### config.mk
export PLATFORM = ihp-sg13g2
export DESIGN_NAME = evm_result_reader_flat
export DESIGN_NICKNAME = d
export VERILOG_FILES = /design/src/rtl/evm_result_reader_pkg.sv /design/src/rtl/evm_result_reader_if.sv /design/src/rtl/evm_result_reader_rec_hold.sv /design/src/rtl/evm_result_reader.sv /design/src/flat_wrapper.sv
export SDC_FILE = /design/constraint.sdc
export NUM_CORES = 1
export LEC_CHECK = 0
export ABC_AREA = 1
export BUFFER_PORTS_ARGS = -buffer_cell sg13g2_buf_1
export CORE_UTILIZATION = 60
export DETAILED_ROUTE_END_ITERATION = 6
export GPL_ROUTABILITY_DRIVEN = 0
export PLACE_DENSITY = 0.84
export REMOVE_ABC_BUFFERS = 1
export SLEW_MARGIN = 5
export SYNTH_ARGS = -nofsm -noshare
export SYNTH_HDL_FRONTEND = slang
export SYNTH_HIERARCHICAL = 1
export SYNTH_SLANG_ARGS = --single-unit
### constraint.sdc
create_clock -name clk -period 4.8 [get_ports clk]
set_clock_uncertainty 0.1 [all_clocks]
set_input_delay 1.2 -clock clk [delete_from_list [all_inputs] [get_ports clk]]
set_output_delay 1.2 -clock clk [all_outputs]
set_load 0.05 [all_outputs]
### src/rtl/evm_result_reader_pkg.sv
// Shared definitions for the EVM result read-out path.
// Covers candidate codes, the display park code and the reader state encoding.
package evm_pkg;

    localparam logic [1:0] CAND_NONE = 2'b00;
    localparam logic [1:0] CAND_1    = 2'b01;
    localparam logic [1:0] CAND_2    = 2'b10;
    localparam logic [1:0] CAND_3    = 2'b11;

    localparam logic [1:0] DISP_PARK = 2'b11;

    typedef enum logic [3:0] {
        ST_IDLE,
        ST_SELECT,
        ST_SETTLE,
        ST_CAPTURE,
        ST_EMIT,
        ST_WIN_SELECT,
        ST_WIN_SETTLE,
        ST_WIN_CAPTURE,
        ST_WIN_EMIT,
        ST_DONE,
        ST_ERROR
    } rd_state_e;

    function automatic logic is_busy(rd_state_e s);
        return !(s inside {ST_IDLE, ST_DONE, ST_ERROR});
    endfunction

endpackage

### src/rtl/evm_result_reader_if.sv
// Record stream from the result reader toward the display/logging path.
interface evm_result_reader_if #(
    parameter int WIDTH = 7
);
    logic             rec_valid;
    logic             rec_ready;
    logic [1:0]       rec_name;
    logic [WIDTH-1:0] rec_count;
    logic             rec_is_winner;
    logic             rec_tie;
    logic             rec_last;

    modport master (
        output rec_valid, rec_name, rec_count, rec_is_winner, rec_tie, rec_last,
        input  rec_ready
    );

    modport slave (
        input  rec_valid, rec_name, rec_count, rec_is_winner, rec_tie, rec_last,
        output rec_ready
    );
endinterface

### src/rtl/evm_result_reader_rec_hold.sv
// Valid/ready output register: loads one record, holds it until accepted, flushes on abort.
module evm_rec_hold #(
    parameter int WIDTH = 7
) (
    input  logic             clk,
    input  logic             rst,
    input  logic             load,
    input  logic             flush,
    input  logic             ready,
    input  logic [1:0]       name_in,
    input  logic [WIDTH-1:0] count_in,
    input  logic             win_in,
    input  logic             tie_in,
    input  logic             last_in,
    output logic             valid,
    output logic [1:0]       name,
    output logic [WIDTH-1:0] count,
    output logic             is_winner,
    output logic             tie,
    output logic             last
);

    always_ff @(posedge clk or negedge rst) begin
        if (!rst) begin
            valid     <= 1'b0;
            name      <= '0;
            count     <= '0;
            is_winner <= 1'b0;
            tie       <= 1'b0;
            last      <= 1'b0;
        end else if (flush) begin
            valid <= 1'b0;
        end else if (load) begin
            valid     <= 1'b1;
            name      <= name_in;
            count     <= count_in;
            is_winner <= win_in;
            tie       <= tie_in;
            last      <= last_in;
        end else if (valid && ready) begin
            valid <= 1'b0;
        end
    end

endmodule

### src/rtl/evm_result_reader.sv
// Steps the EVM display selects through the three tallies and the winner and
// streams one record per step; guards against name/count inconsistencies.
module evm_result_reader
    import evm_pkg::*;
#(
    parameter int WIDTH         = 7,
    parameter int SETTLE_CYCLES = 1
) (
    input  logic                clk,
    input  logic                rst,
    input  logic                start_readout,
    input  logic                voting_done,
    input  logic                invalid_results,
    input  logic [1:0]          candidate_name,
    input  logic [WIDTH-1:0]    results,
    output logic [1:0]          display_results,
    output logic                display_winner,
    evm_result_reader_if.master rec,
    output logic [WIDTH+1:0]    total_votes,
    output logic                readout_busy,
    output logic                readout_done,
    output logic                readout_error
);

    rd_state_e        state;
    logic [1:0]       k;
    logic [3:0]       settle_cnt;
    logic [WIDTH-1:0] cnt_store [3];
    logic [WIDTH-1:0] stored_sel;

    logic             flush, ld, tie_cap, name_ok, win_ok;
    logic [1:0]       ld_name;
    logic [WIDTH-1:0] ld_count;
    logic             ld_win, ld_tie, ld_last;

    always_comb begin
        case (candidate_name)
            CAND_1:  stored_sel = cnt_store[0];
            CAND_2:  stored_sel = cnt_store[1];
            CAND_3:  stored_sel = cnt_store[2];
            default: stored_sel = '0;
        endcase
    end

    // A tie is only reported on the first step; it ends the readout with one record.
    always_comb begin
        flush    = is_busy(state) && !voting_done;
        tie_cap  = (k == 2'd0) && invalid_results;
        name_ok  = (candidate_name == (k + CAND_1));
        win_ok   = (candidate_name != CAND_NONE) && (results == stored_sel);
        ld       = 1'b0;
        ld_name  = CAND_NONE;
        ld_count = '0;
        ld_win   = 1'b0;
        ld_tie   = 1'b0;
        ld_last  = 1'b0;
        if (!flush) begin
            case (state)
                ST_CAPTURE: begin
                    if (tie_cap) begin
                        ld      = 1'b1;
                        ld_tie  = 1'b1;
                        ld_last = 1'b1;
                    end else if (name_ok) begin
                        ld       = 1'b1;
                        ld_name  = candidate_name;
                        ld_count = results;
                    end
                end
                ST_WIN_CAPTURE: begin
                    if (win_ok) begin
                        ld       = 1'b1;
                        ld_name  = candidate_name;
                        ld_count = results;
                        ld_win   = 1'b1;
                        ld_last  = 1'b1;
                    end
                end
                default: ;
            endcase
        end
    end

    always_ff @(posedge clk) begin
        if (state == ST_CAPTURE && !flush && !tie_cap && name_ok)
            cnt_store[k] <= results;
    end

    always_ff @(posedge clk or negedge rst) begin
        if (!rst) begin
            state           <= ST_IDLE;
            k               <= 2'd0;
            settle_cnt      <= 4'd0;
            total_votes     <= '0;
            display_results <= DISP_PARK;
            display_winner  <= 1'b0;
        end else if (flush) begin
            state           <= ST_ERROR;
            display_results <= DISP_PARK;
            display_winner  <= 1'b0;
        end else begin
            case (state)
                ST_IDLE: begin
                    if (start_readout && voting_done) begin
                        state       <= ST_SELECT;
                        k           <= 2'd0;
                        total_votes <= '0;
                    end
                end
                ST_SELECT: begin
                    display_results <= k;
                    display_winner  <= 1'b0;
                    settle_cnt      <= 4'(SETTLE_CYCLES);
                    state           <= ST_SETTLE;
                end
                ST_SETTLE, ST_WIN_SETTLE: begin
                    if (settle_cnt != 4'd0)
                        settle_cnt <= settle_cnt - 4'd1;
                    if (settle_cnt <= 4'd1)
                        state <= (state == ST_SETTLE) ? ST_CAPTURE : ST_WIN_CAPTURE;
                end
                ST_CAPTURE: begin
                    if (tie_cap) begin
                        state <= ST_EMIT;
                    end else if (name_ok) begin
                        total_votes <= total_votes + (WIDTH+2)'(results);
                        state       <= ST_EMIT;
                    end else begin
                        state           <= ST_ERROR;
                        display_results <= DISP_PARK;
                    end
                end
                ST_EMIT: begin
                    if (rec.rec_valid && rec.rec_ready) begin
                        if (rec.rec_last) begin
                            state           <= ST_DONE;
                            display_results <= DISP_PARK;
                        end else if (k == 2'd2) begin
                            state <= ST_WIN_SELECT;
                        end else begin
                            k     <= k + 2'd1;
                            state <= ST_SELECT;
                        end
                    end
                end
                ST_WIN_SELECT: begin
                    display_winner  <= 1'b1;
                    display_results <= DISP_PARK;
                    settle_cnt      <= 4'(SETTLE_CYCLES);
                    state           <= ST_WIN_SETTLE;
                end
                ST_WIN_CAPTURE: begin
                    if (win_ok) begin
                        state <= ST_WIN_EMIT;
                    end else begin
                        state          <= ST_ERROR;
                        display_winner <= 1'b0;
                    end
                end
                ST_WIN_EMIT: begin
                    if (rec.rec_valid && rec.rec_ready) begin
                        state          <= ST_DONE;
                        display_winner <= 1'b0;
                    end
                end
                ST_DONE: begin
                    if (!voting_done) begin
                        state <= ST_IDLE;
                    end else if (start_readout) begin
                        state       <= ST_SELECT;
                        k           <= 2'd0;
                        total_votes <= '0;
                    end
                end
                ST_ERROR: begin
                    if (!voting_done)
                        state <= ST_IDLE;
                end
                default: state <= ST_IDLE;
            endcase
        end
    end

    assign readout_busy  = is_busy(state);
    assign readout_done  = (state == ST_DONE);
    assign readout_error = (state == ST_ERROR);

    evm_rec_hold #(.WIDTH(WIDTH)) u_hold (
        .clk       (clk),
        .rst       (rst),
        .load      (ld),
        .flush     (flush),
        .ready     (rec.rec_ready),
        .name_in   (ld_name),
        .count_in  (ld_count),
        .win_in    (ld_win),
        .tie_in    (ld_tie),
        .last_in   (ld_last),
        .valid     (rec.rec_valid),
        .name      (rec.rec_name),
        .count     (rec.rec_count),
        .is_winner (rec.rec_is_winner),
        .tie       (rec.rec_tie),
        .last      (rec.rec_last)
    );

endmodule

### src/flat_wrapper.sv
// flat-port wrapper written by rule: the top's interface ports become plain ports
module evm_result_reader_flat import evm_pkg::*;
#(
    parameter int WIDTH         = 7,
    parameter int SETTLE_CYCLES = 1
)
  (clk, rst, start_readout, voting_done, invalid_results, candidate_name, results, display_results, display_winner, total_votes, readout_busy, readout_done, readout_error, rec_rec_valid, rec_rec_name, rec_rec_count, rec_rec_is_winner, rec_rec_tie, rec_rec_last, rec_rec_ready);
  evm_result_reader_if #(.WIDTH(WIDTH)) rec_i ();
  input  logic clk;
  input  logic rst;
  input  logic start_readout;
  input  logic voting_done;
  input  logic invalid_results;
  input  logic [1:0] candidate_name;
  input  logic [WIDTH-1:0] results;
  output logic [1:0] display_results;
  output logic display_winner;
  output logic [WIDTH+1:0] total_votes;
  output logic readout_busy;
  output logic readout_done;
  output logic readout_error;
  output wire logic [$bits(rec_i.rec_valid)-1:0] rec_rec_valid;
  output wire logic [$bits(rec_i.rec_name)-1:0] rec_rec_name;
  output wire logic [$bits(rec_i.rec_count)-1:0] rec_rec_count;
  output wire logic [$bits(rec_i.rec_is_winner)-1:0] rec_rec_is_winner;
  output wire logic [$bits(rec_i.rec_tie)-1:0] rec_rec_tie;
  output wire logic [$bits(rec_i.rec_last)-1:0] rec_rec_last;
  input wire logic [$bits(rec_i.rec_ready)-1:0] rec_rec_ready;
  assign rec_rec_valid = rec_i.rec_valid;
  assign rec_rec_name = rec_i.rec_name;
  assign rec_rec_count = rec_i.rec_count;
  assign rec_rec_is_winner = rec_i.rec_is_winner;
  assign rec_rec_tie = rec_i.rec_tie;
  assign rec_rec_last = rec_i.rec_last;
  assign rec_i.rec_ready = rec_rec_ready;
  evm_result_reader #(.WIDTH(WIDTH), .SETTLE_CYCLES(SETTLE_CYCLES)) u_core (.clk(clk), .rst(rst), .start_readout(start_readout), .voting_done(voting_done), .invalid_results(invalid_results), .candidate_name(candidate_name), .results(results), .display_results(display_results), .display_winner(display_winner), .rec(rec_i), .total_votes(total_votes), .readout_busy(readout_busy), .readout_done(readout_done), .readout_error(readout_error));
endmodule
# [After elaboration in Yosys (flattened, before gate mapping)]
# Memories as Yosys holds them, arrays and structs flattened.
# Index checks and enable logic that the tools add are counted.
[word_totals] regBits=35 mem_bits_rw=21 output_inout_bits=28 memories=1
[classes] n_addsub=3 order_cmp=1 n_eq_ne=35 muxes=62 bitwise_logic=1 n_reduce_logical=32
[memory_table] name="u_core.cnt_store" depth=3 width=7 rd=3 rd_ports_with_merged_regs=0 write_ports=1 line_no="evm_result_reader.sv:28" text="logic [WIDTH-1:0] cnt_store [3];"
[ops] operator="4-bit two-way mux" count=12
[ops] operator="9-bit two-way mux" count=5
[ops] operator="4-bit one-hot mux with 10 select lines" count=1
[ops] operator="2-bit two-way mux" count=15
[ops] operator="9-bit one-hot mux with 3 select lines" count=1
[ops] operator="7-bit two-way mux" count=3
[ops] operator="7-bit one-hot mux with 3 select lines" count=1
[ops] operator="3-bit by 2-bit != test with 1-bit output (second input constant)" count=6
[ops] operator="4-bit by 3-bit == test with 1-bit output (second input constant)" count=4
[ops] operator="1-bit two-way mux" count=14
[ops] operator="7-bit one-hot mux with 2 select lines" count=1
[ops] operator="4-bit == test (second input constant)" count=3
[ops] operator="2-bit != test (second input constant)" count=6
[ops] operator="3-bit nonzero test" count=4
[ops] operator="5-bit nonzero test" count=2
[ops] operator="9-bit by 7-bit adder with 9-bit output" count=1
[ops] operator="3-bit by 1-bit != test with 1-bit output (second input constant)" count=3
[ops] operator="4-bit by 2-bit == test with 1-bit output (second input constant)" count=2
[ops] operator="1-bit logical AND" count=8
[ops] operator="2-bit one-hot mux with 4 select lines" count=1
[ops] operator="4-bit one-hot mux with 2 select lines" count=1
[ops] operator="8-bit AND reduction" count=1
[ops] operator="7-bit == test" count=1
[ops] operator="7-bit AND reduction" count=1
[ops] operator="25 further kinds" count=37

# [Depth between registers and ports, before layout]
# Gate-level depths: netlist (run 1).
[logic_depth] depth_word=10 ltp_mapped=16 mapped_depth_nobuf=15

# [By module]
# Netlist (run 1), hierarchy kept.
[modules_own_cells] module="evm_result_reader" instances=1 cells_per_inst=374 area_each_um2=4855.2 seq_area_each_um2=2106.5
[modules_own_cells] module="evm_rec_hold" instances=1 cells_per_inst=57 area_each_um2=1088.6 seq_area_each_um2=636.9

# [Worst setup path after synthesis (run 1)]
# OpenSTA, ideal clock, no wires.
[synth_timing] kind="input-to-reg" startpoint="input candidate_name[1]" endpoint="register u_core.u_hold.last" arrival_ps=2332 required_ps=4581 path_slack_ps=2249 cell_stages=14 n_path_buf=1 path_cell_list="inv_1 nor2_1 nand2_1 nand3_1 nor2_1 nor4_1 nand4_1 nor2_1 nor2_1 nand2_1 nand2_2 buf_8 nand2_2 nand2_2"
[synth_between] elab_chain_len=8 word_cells_on_any_way=15 classes_between="eq/ne: 5; mux: 7; reduce/logical: 3"
[synth_rtl] item="from (decl)" line_no="flat_wrapper.sv:14" text="input logic [1:0] candidate_name;"
[synth_rtl] item="2-bit == test or 2-bit by 1-bit == test with 1-bit output (tied branches)" line_no="evm_result_reader.sv:37" text="case (candidate_name)"
[synth_rtl] item="7-bit one-hot mux with 3 select lines" line_no="evm_result_reader.sv:37"
[synth_rtl] item="7-bit == test" line_no="evm_result_reader.sv:50" text="win_ok = (candidate_name != CAND_NONE) && (results == stored_sel);"
[synth_rtl] item="1-bit logical AND" line_no="evm_result_reader.sv:50"
[synth_rtl] item="1-bit two-way mux" line_no="evm_result_reader.sv:71" text="if (win_ok) begin"
[synth_rtl] item="1-bit one-hot mux with 2 select lines *" line_no="evm_result_reader.sv:58" text="case (state)"
[synth_rtl] item="1-bit two-way mux *" line_no="evm_result_reader.sv:57" text="if (!flush) begin"
[synth_rtl] item="net u_core.ld" line_no="evm_result_reader.sv:31" text="logic flush, ld, tie_cap, name_ok, win_ok;"
[synth_rtl] item="2-bit AND reduction (no line) *"
[synth_rtl] item="to (signal assigned)" line_no="evm_result_reader_rec_hold.sv:39" text="last <= last_in;"
[synth_rtl] item="to (decl)" line_no="evm_result_reader_rec_hold.sv:20" text="output logic last"
# Mark *: on every way through the listed nets, which the timed path passes. The rest lies on a longest branch.
# A chain may end at the register's enable or synchronous reset.

# [Final worst setup path (run 1)]
[layout_timing] startpoint="input candidate_name[1]" endpoint="register u_core.u_hold.count[4]"
[layout_between] elab_chain_len=8 word_cells_on_any_way=18 classes_between="eq/ne: 5; mux: 10; reduce/logical: 3"
[layout_rtl] item="2-bit == test or 2-bit by 1-bit == test with 1-bit output (tied branches)" line_no="evm_result_reader.sv:37"
[layout_rtl] item="7-bit one-hot mux with 3 select lines" line_no="evm_result_reader.sv:37"
[layout_rtl] item="7-bit == test" line_no="evm_result_reader.sv:50"
[layout_rtl] item="1-bit logical AND" line_no="evm_result_reader.sv:50"
[layout_rtl] item="1-bit two-way mux" line_no="evm_result_reader.sv:71"
[layout_rtl] item="1-bit one-hot mux with 2 select lines *" line_no="evm_result_reader.sv:58"
[layout_rtl] item="1-bit two-way mux *" line_no="evm_result_reader.sv:57"
[layout_rtl] item="net u_core.ld" line_no="evm_result_reader.sv:31"
[layout_rtl] item="2-bit AND reduction (no line) *"
[layout_rtl] item="to (signal assigned)" line_no="evm_result_reader_rec_hold.sv:36" text="count <= count_in;"
[layout_rtl] item="to (decl)" line_no="evm_result_reader_rec_hold.sv:17" text="output logic [WIDTH-1:0] count,"
# Marked as above.

==> flow_summary.yaml, run 1 <==
global_route:
  grt_usage: 0.0838
  grt_pass1_vias: 3083
  grt-ovfl-total: 0
  grt_pass1_wl_mm: 17.6
  grt_max_degree: 9
  grt_antenna_before_repair: 0
worst_setup_path:
  endpoint_kind: "flop"
  crit_fanout: 7
  critPathSlowestCell: "nor2_1"
  cp-start-kind: "input pin"
  crit_path_max_incr_delay_ns: 0.24
  arrival_ns: 2.95
  required_ns: 4.81
  crit_path_cell_trace: "buf_1 > inv_1 > nor2_1 > a22oi_1 > nand3_1 > nor2b_1 > and2_1 > nand4_1 > nor2_1 > nor2_1 > nand2_1 > nand2_2 > buf_1 > nand2_1 > nand2_1"
  path_class: "input pin to flop"
sta:
  drv_fanout: 0
  fmax_ghz: 0.340
  relSlewSlack: 0.868
  worst_slew_pin_slew_ns: 0.330
  rsz0062_at_grt: "false"
  finalHoldViolCount: 0
  fin_crit_sh: 0.612
  fin_tns_setup_ns: 0
  period_needed_ns: 2.94
  slew_violations: 0
  finalSetupViolCount: 0
synth:
  ys_warn_count: 5
  syn_area_sq_mm: 0.00594
  synth_top_cells_by_area: "dfrbpq_1, nand2_1, o21ai_1"
  yosysTopAreaCell: "dfrbpq_1"
  netlist.area_leader.share: 0.462
  ys_seq_area_frac: 0.462
  synth-seq-cells: 56
  yosysUniqueCellTypes: 32
  syn_inst: 431
  syn_area_per_cell_sq_um: 13.8
route:
  drtAntennaViolNets: 0
  drc: 0
  via_per_inst: 5.95
  first_iter_violations: 231
  drt_wl_total_mm: 10.5
  wire_per_inst_um: 20.6
  drtPass1Iterations: 4
  num_vias: 3032
cells_and_area:
  diodes: 0
  final_nets: 527
  regArea_sq_mm: 0.00274
  area_growth_pct: 9.92
  fin_cells: 510
  fillers: 468
  multi_input_area_sq_mm: 0.00282
  post-route-util: 0.699
  layout_common_cells: "nand2_1, buf_1, dfrbpq_1"
  final_common_cell: "nand2_1"
  drive_gt1_frac: 0.0765
floorplanning:
  core_area_sq_mm: 0.00934
  die_w_um: 135
  die_area_sq_mm: 0.0181
  io_pins: 43
  fp.dieH_um: 135
  initial_utilization: 0.636
  row_count: 25
  n_tap_cell: 0
power:
  vdd_ir_drop_max_mv: 3.06
  power_density_mw_per_mm2: 228
  p_leak_uw: 0.203
clock_tree:
  cts_sinks: 56
  h-tree-depth: 3
  path_clk_slew_ns: 0.05
  cts_setup_buffers: 0
  cts.path.max_buffers: 2
  cts_tree: "built"
  root_buffer: "buf_4"
  ctsResizeCount: 0
  insertion_delay_ns: 0.23
  cts_buffers: 9
  cts_hold_buffers: 0
placement:
  portBuffers: 42
  hpwlAfterDp_mm: 8.59
  dp.cells: 501
min_path:
  hold_class: "flop to flop"
run:
  cap_violations: 0
status:
  status: "finished, final reports clean"
cells by family after synthesis:
| kind of cell | count (synthesis) | share of synthesized area |
|---|---|---|
| simple gates | 252 | 0.355 |
| other cells | 1 | 0.00122 |
| flops | 56 | 0.462 |
| xor+xnor | 10 | 0.0244 |
| buf+inv | 53 | 0.0632 |
| compound gates | 59 | 0.0946 |
state kept, by name, summed over array words and instances (netlist names):
name and cells:
u_core/u_hold/name 2, u_core/display_results 2, u_core/cnt_store 21, u_core/u_hold/count 7, u_core/state 4, u_core/u_hold/last 1
u_core/u_hold/tie 1, u_core/u_hold/valid 1, u_core/settle_cnt 4, u_core/k 2, u_core/display_winner 1, u_core/u_hold/is_winner 1
u_core/total_votes 9
critical path: cells and delay by family:
kind / cells / cell delay (ns)
simple gates: 11 / 1.23
compound gates: 1 / 0.16
buf+inv: 3 / 0.37
through the flow:
stage / instance area, sq um / total power (uW) / setup slack, ns / hold slack (ns)
final: 6530 / 1490 / 1.86 / 0.190
after global routing: 6530 / 1570 / 1.62 / 0.211
after CTS: 6530 / 1490 / 1.89 / 0.192
after detailed placement: 6400 / 1330 / 1.64 / 0.177
after global placement: 6400 / 1310 / 1.78 / 0.173
after floorplan: 5970 / 1200 / 1.95 / 0.160
layer usage:
layer,vias to the layer above,wire length (um),GRT usage
Metal1,1582,-,-
Metal2,1362,5360,0.211
Metal3,86,4700,0.133
Metal4,2,386,0.00104
Metal5,-,43,0
report_power, final:
group	internal, uW	switching (uW)	total (uW)
clock	69.3	95.1	165
combinational	158	337	494
sequential	781	50.9	832
total	1010	483	1490
Yosys cell counts:
library cell,number
and2_1,4
o21ai_1,40
inv_2,4
buf_2,1
nand3b_1,4
nor2b_2,1
nand2_2,19
nor2_2,3
xor2_1,6
nor3_2,2
inv_1,38
nor4_1,1
a221oi_1,2
xnor2_1,4
inv_8,1
nor2b_1,7
nand4_1,3
nor3_1,16
or2_1,4
nand2b_1,6
buf_8,2
buf_4,2
a22oi_1,3
dfrbpq_1,56
nor2_1,38
nand3_1,38
a21o_1,3
and3_1,1
nand2_1,105
a21oi_1,11
tiehi,1
buf_1,5
final timing paths:
check / from / endpoint / slack [ns] / cells past startpoint
worst min register to register: u_core/display_winner / u_core/display_winner / 0.19 / 2
min in group asynchronous: rst / u_core/state[0] / 1.18 / 1
worst max register to register: u_core/state[0] / u_core/total_votes[5] / 2.58 / 11
worst max-delay path: candidate_name[1] / u_core/u_hold/count[4] / 1.86 / 15
worst min-delay path: u_core/display_winner / u_core/display_winner / 0.19 / 2
max in group asynchronous: rst / u_core/u_hold/count[4] / 2.98 / 3
cell type report:
cell class                 count  share of cell area
tie                           21              0.0233
clock buffer                   9              0.0200
sequential                    56               0.420
timing repair buffer          60              0.0666
inverter                      43              0.0389
multi-input combinational    321               0.431
Note: power is estimated with default switching activity, not from simulation.
==> run 2, diff against run 1 <==
--- a/config.mk
+++ b/config.mk
@@ -5,12 +5,12 @@
 export SDC_FILE = /design/constraint.sdc
 export NUM_CORES = 1
 export LEC_CHECK = 0
-export ABC_AREA = 1
+export ABC_AREA = 0
 export BUFFER_PORTS_ARGS = -buffer_cell sg13g2_buf_1
-export CORE_UTILIZATION = 60
+export CORE_UTILIZATION = 59
 export DETAILED_ROUTE_END_ITERATION = 6
 export GPL_ROUTABILITY_DRIVEN = 0
-export PLACE_DENSITY = 0.84
+export PLACE_DENSITY = 0.82
 export REMOVE_ABC_BUFFERS = 1
 export SLEW_MARGIN = 5
 export SYNTH_ARGS = -nofsm -noshare
==> constraint.sdc (replaced) <==
create_clock -name clk -period 2.8 [get_ports clk]
set_clock_uncertainty 0.1 [all_clocks]
set_input_delay 0.7 -clock clk [delete_from_list [all_inputs] [get_ports clk]]
set_output_delay 0.7 -clock clk [all_outputs]
set_load 0.05 [all_outputs]
==> run 2 against run 1 <==
Combinational power rose by 80%. Total power grew 68%. Design area increased by 3.6%. Count of clock-buffer cells in the layout unchanged. Sequential share of layout area fell by 1.5 points. Critical path type unchanged. Largest cell class unchanged. Highest routed layer is now Metal4.
==> flow_summary.yaml, run 2 <==
status:
  status: "finished, final reports clean"
synth:
  syn_area_sq_mm: 0.00625
  synth_compound_area_frac: 0.140
  syn_area_per_cell_sq_um: 16.2
  synth-seq-cells: 56
  ys_seq_area_frac: 0.439
  synthXorXnorAreaFrac: 0.0372
  yosysTopAreaCell: "dfrbpq_1"
  netlist.area_leader.share: 0.439
  synth_common_cells: "dfrbpq_1, mux2_1, nand2_1, o21ai_1, nor2_1"
  syn_inst: 386
  yosysUniqueCellTypes: 33
  synth.most_common_cell: "dfrbpq_1"
  synth_comb_area_leader: "simple AND/OR/NAND/NOR gates"
  synth_top_cells_by_area: "dfrbpq_1, mux2_1, o21ai_1"
  synthFlopType: "dfrbpq_1"
  synthSimpleGateAreaFrac: 0.202
  synthMuxAreaShare: 0.123
  ys_warn_count: 5
cells_and_area:
  max_flop_register: "u_core/cnt_store"
  drive_gt1_frac: 0.0519
  diodes: 0
  top_regs: "u_core/cnt_store: 21 flops, u_core/total_votes: 9 flops, u_core/u_hold/count: 7 flops"
  final_common_cell: "buf_1"
  area_growth_pct: 8.30
  largest_reg_flops: 21
  layout_common_cells: "buf_1, dfrbpq_1, mux2_1"
  final_nets: 479
  final_cell_area_sq_mm: 0.00677
power:
  seqPwrFrac: 0.533
  p_int_uw: 1700
  vdd_ir_drop_max_mv: 6.55
  comb_power_share: 0.355
  switching_power_uw: 810
  clockPowerShare: 0.112
  p_sw_frac: 0.323
  p_leak_uw: 0.236
  power_density_mw_per_mm2: 371
route:
  first_iter_violations: 210
  drt_wl_total_mm: 11.8
  drc: 0
  drtPass1Iterations: 5
  via_per_inst: 6.39
  wire_per_inst_um: 25.5
  drtAntennaViolNets: 0
  num_vias: 2952
clock_tree:
  ctsResizeCount: 0
  path_clk_slew_ns: 0.05
  h-tree-depth: 3
  cts_tree: "built"
  cts.path.max_buffers: 2
  root_buffer: "buf_4"
  cts_hold_buffers: 0
  cts_buffers: 9
  cts_sinks: 56
  insertion_delay_ns: 0.24
  cts_setup_buffers: 0
floorplanning:
  row_count: 26
  core_area_sq_mm: 0.0100
  die_area_sq_mm: 0.0190
  io_pins: 43
  fp.dieH_um: 138
  n_tap_cell: 0
  die_w_um: 138
  initial_utilization: 0.622
min_path:
  hold_path_end: "u_core/settle_cnt[3]"
  min_path_cells: 2
  hold_start: "u_core/settle_cnt[3]"
  hold_class: "flop to flop"
sta:
  fmax_ghz: 0.402
  finalHoldViolCount: 0
  worst_slack_ns: 0.313
  drv_fanout: 0
  fin_crit_sh: 0.888
  period_needed_ns: 2.49
  relSlewSlack: 0.876
  rsz0062_at_grt: "false"
  worst_slew_pin_slew_ns: 0.311
  fin_tns_setup_ns: 0
  finalSetupViolCount: 0
  slew_violations: 0
worst_setup_path:
  endpoint_kind: "flop"
  cp-start-kind: "input pin"
  required_ns: 2.82
  path_class: "input pin to flop"
  crit_fanout: 8
  arrival_ns: 2.51
  r2r_setup_slack_ns: 0.73
  r2r_end: "u_core/u_hold/count[3]"
  r2r_cells: 9
  r2r-start: "u_core/state[0]"
global_route:
  grt_pass1_wl_mm: 18.7
  grt_pass1_vias: 2865
  grt-ovfl-total: 0
  grt_max_degree: 9
  grt_antenna_before_repair: 0
  grt_usage: 0.0855
run:
  cap_violations: 0
placement:
  portBuffers: 42
  dpl_worst_slack_ns: 0.100
  dpl-instance-area_sq_mm: 0.00664
  hpwlAfterDp_mm: 9.33
## run 2: changes by cell type after synthesis, sizes merged, moves of 6 or more
cell   delta
inv      -22
a21o      +6
a21oi     +7
a22oi    +16
and2      +7
xor2      -6
nor3      -9
mux2     +42
nand2    -84
nor2     -14
buf      +11
nand3    -30
xnor2    +12
nor2b    +12
## run 2: worst max-delay path by stage
stage                      startpoint                      to  cells after the start
finish              candidate_name[0]  u_core/u_hold/count[3]                     11
global route        candidate_name[0]  u_core/u_hold/count[3]                     11
CTS                 candidate_name[0]  u_core/u_hold/count[3]                     11
detailed placement  candidate_name[0]  u_core/u_hold/count[3]                     11
global placement    candidate_name[0]  u_core/u_hold/count[3]                     11
floorplan           candidate_name[0]  u_core/u_hold/count[2]                      8
## run 2: logic make-up after synthesis
| kind of cell | count (synthesis) |
|---|---|
| AO/OA/AOI/OAI | 87 |
| buffers and inverters | 42 |
| AND/OR/NAND/NOR | 142 |
| XOR/XNOR | 16 |
| multiplexers | 42 |
| other | 1 |
| flip-flops | 56 |
## run 2: final cells by class
cell class	count	area [sq um]
sequential	56	2740
clock buffer	9	131
fill	503	3280
timing repair buffer	68	495
tie	21	152
inverter	21	114
multi-input combinational	287	3130
## run 2: power groups by stage
stage               clock network, uW  registers, uW  logic (uW)
global placement                    0           1350         852
finish                            282           1340         890
global route                      325           1350         974
floorplan                           0           1440         549
detailed placement                  0           1350         880
CTS                               292           1340         884
## run 2: metrics by stage
stage | power (uW) | hold WS, ns | cells | util
after floorplan | 1990 | 0.144 | 385 | -
after global placement | 2200 | 0.153 | 453 | 0.661
after detailed placement | 2230 | 0.163 | 453 | 0.661
after CTS | 2510 | 0.178 | 462 | 0.674
after global routing | 2650 | 0.200 | 462 | 0.674
final | 2510 | 0.174 | 462 | 0.674
## run 2: routing by layer
layer,routed length (um),track usage,vias up
Metal4,772,0.00146,0
Metal2,6000,0.232,1326
Metal3,5000,0.123,118
Metal5,0,0,-
Metal1,-,-,1508
## run 2: critical path: stages
cell and delay, ns:
buf_1 0.15, buf_1 0.19, mux2_1 0.20, a22oi_1 0.10, xnor2_1 0.09, nor3_1 0.21
nand4_1 0.20, nand2b_1 0.09, nor2b_2 0.19, buf_2 0.18, mux2_2 0.20
==> run 3, diff against run 2 <==
--- a/config.mk
+++ b/config.mk
@@ -7,10 +7,11 @@
 export LEC_CHECK = 0
 export ABC_AREA = 0
 export BUFFER_PORTS_ARGS = -buffer_cell sg13g2_buf_1
-export CORE_UTILIZATION = 59
+export CORE_UTILIZATION = 60
+export CTS_BUF_LIST = sg13g2_buf_8
 export DETAILED_ROUTE_END_ITERATION = 6
 export GPL_ROUTABILITY_DRIVEN = 0
-export PLACE_DENSITY = 0.82
+export PLACE_DENSITY = 0.83
 export REMOVE_ABC_BUFFERS = 1
 export SLEW_MARGIN = 5
 export SYNTH_ARGS = -nofsm -noshare
==> run 3 against run 2 <==
Combinational power fell by 0.6%. Total power rose by 5.8%. Die area fell by 1.3%. Register-to-register slack improved by 0.02 ns.
==> flow_summary.yaml, run 3 (same netlist as run 2, synthesis figures left out) <==
status:
  status: "finished, final reports clean"
sta:
  holdWs_ns: 0.168
  fin_crit_sh: 0.893
  worst_slew_pin_slew_ns: 0.328
  finalHoldViolCount: 0
  finalSetupViolCount: 0
  rsz0062_at_grt: "false"
  fmax_ghz: 0.400
  relSlewSlack: 0.869
  fin_tns_setup_ns: 0
  drv_fanout: 0
  worst_slack_ns: 0.299
  slew_violations: 0
  period_needed_ns: 2.50
floorplanning:
  initial_utilization: 0.625
  row_count: 26
  die_area_sq_mm: 0.0188
  core_area_sq_mm: 0.0100
  io_pins: 43
  die_w_um: 137
  n_tap_cell: 0
  fp.dieH_um: 137
worst_setup_path:
  r2r_end: "u_core/u_hold/count[3]"
  cp-start-kind: "input pin"
  r2r-start: "u_core/state[1]"
  crit_path_cell_trace: "buf_1 > buf_1 > mux2_1 > a22oi_1 > xnor2_1 > nor4_2 > nand4_1 > nand2b_1 > nor2b_2 > buf_2 > mux2_2"
  endpoint_kind: "flop"
  critPathMostFrequentCell: "buf_1"
  path_class: "input pin to flop"
  r2r_cells: 9
  crit_path_max_incr_delay_ns: 0.20
  required_ns: 2.76
  critPathSlowestCell: "nor4_2"
  arrival_ns: 2.46
  crit_fanout: 8
  r2r_setup_slack_ns: 0.75
clock_tree:
  cts.path.max_buffers: 2
  path_clk_slew_ns: 0.03
  h-tree-depth: 3
  cts_buffers: 9
  cts_hold_buffers: 0
  ctsResizeCount: 0
  root_buffer: "buf_8"
  cts_setup_buffers: 0
  cts_sinks: 56
  cts_tree: "built"
  insertion_delay_ns: 0.18
cells_and_area:
  diodes: 0
  fin_cells: 465
  final_nets: 482
  final_common_cell: "buf_1"
  top_regs: "u_core/cnt_store: 21 flops, u_core/total_votes: 9 flops, u_core/u_hold/count: 7 flops"
  regArea_sq_mm: 0.00274
  max_flop_register: "u_core/cnt_store"
  area_growth_pct: 9.96
  largest_reg_flops: 21
  fillers: 491
  layout_common_cells: "buf_1, dfrbpq_1, mux2_1"
  multi_input_area_sq_mm: 0.00313
  drive_gt1_frac: 0.0516
placement:
  portBuffers: 42
  dpl_worst_slack_ns: 0.130
  dp.cells: 456
  hpwlAfterDp_mm: 9.18
power:
  vdd_ir_drop_max_mv: 3.87
  power_density_mw_per_mm2: 386
  switching_power_uw: 832
  comb_power_share: 0.333
  clockPowerShare: 0.160
  p_total_uw: 2660
  seqPwrFrac: 0.506
  p_sw_frac: 0.313
  p_leak_uw: 0.228
  p_int_uw: 1820
global_route:
  grt_pass1_wl_mm: 19.0
  grt_pass1_vias: 2943
  grt_usage: 0.0874
  grt-ovfl-total: 0
  grt_max_degree: 9
  grt_antenna_before_repair: 0
min_path:
  hold_path_end: "u_core/settle_cnt[3]"
  hold_start: "u_core/settle_cnt[3]"
  min_path_cells: 2
  hold_class: "flop to flop"
route:
  drtPass1Iterations: 4
  drc: 0
  via_per_inst: 6.58
  num_vias: 3062
  drt_wl_total_mm: 12.0
  drtAntennaViolNets: 0
  first_iter_violations: 294
  wire_per_inst_um: 25.7
run:
  cap_violations: 0
==> run 3: worst max-delay path: cells and delay by family <==
family	cells	cell delay, ns
simple gates	4	0.63
buf+inv	3	0.52
mux	2	0.39
xor+xnor	1	0.11
compound gates	1	0.10
==> run 3: per-stage QoR <==
step / util / cell area, sq um
floorplan: - / 6140
global placement: 0.666 / 6660
detailed placement: 0.666 / 6660
CTS: 0.687 / 6870
global route: 0.687 / 6870
finish: 0.687 / 6870
==> run 3: metal layers <==
| metal | track usage | up-vias | wire, um |
|---|---|---|---|
| Metal5 | 0 | - | 0 |
| Metal4 | 0.00441 | 2 | 782 |
| Metal3 | 0.127 | 150 | 5180 |
| Metal2 | 0.232 | 1398 | 5980 |
| Metal1 | - | 1512 | - |
==> run 3: power by group through the flow <==
stage / Clock, uW / Combinational (uW) / Sequential (uW)
2_1_floorplan: 0 / 549 / 1440
6_report: 426 / 885 / 1340
3_3_place_gp: 0 / 847 / 1350
4_1_cts: 430 / 874 / 1340
5_1_grt: 457 / 959 / 1360
3_5_place_dp: 0 / 868 / 1360
==> run 3: final cells by class <==
cell class	count	share of cell area
clock buffer	9	0.0309
inverter	21	0.0166
multi-input combinational	287	0.456
sequential	56	0.399
tie	21	0.0222
timing repair buffer	71	0.0752
==> run 3: worst max-delay path by stage <==
stage / start / endpoint / slack [ns]
floorplan: candidate_name[0] / u_core/u_hold/count[2] / 0.41
global placement: candidate_name[0] / u_core/u_hold/count[3] / 0.21
detailed placement: candidate_name[0] / u_core/u_hold/count[3] / 0.13
CTS: candidate_name[0] / u_core/u_hold/count[3] / 0.33
global route: candidate_name[0] / u_core/u_hold/count[3] / 0.18
finish: candidate_name[0] / u_core/u_hold/count[3] / 0.30
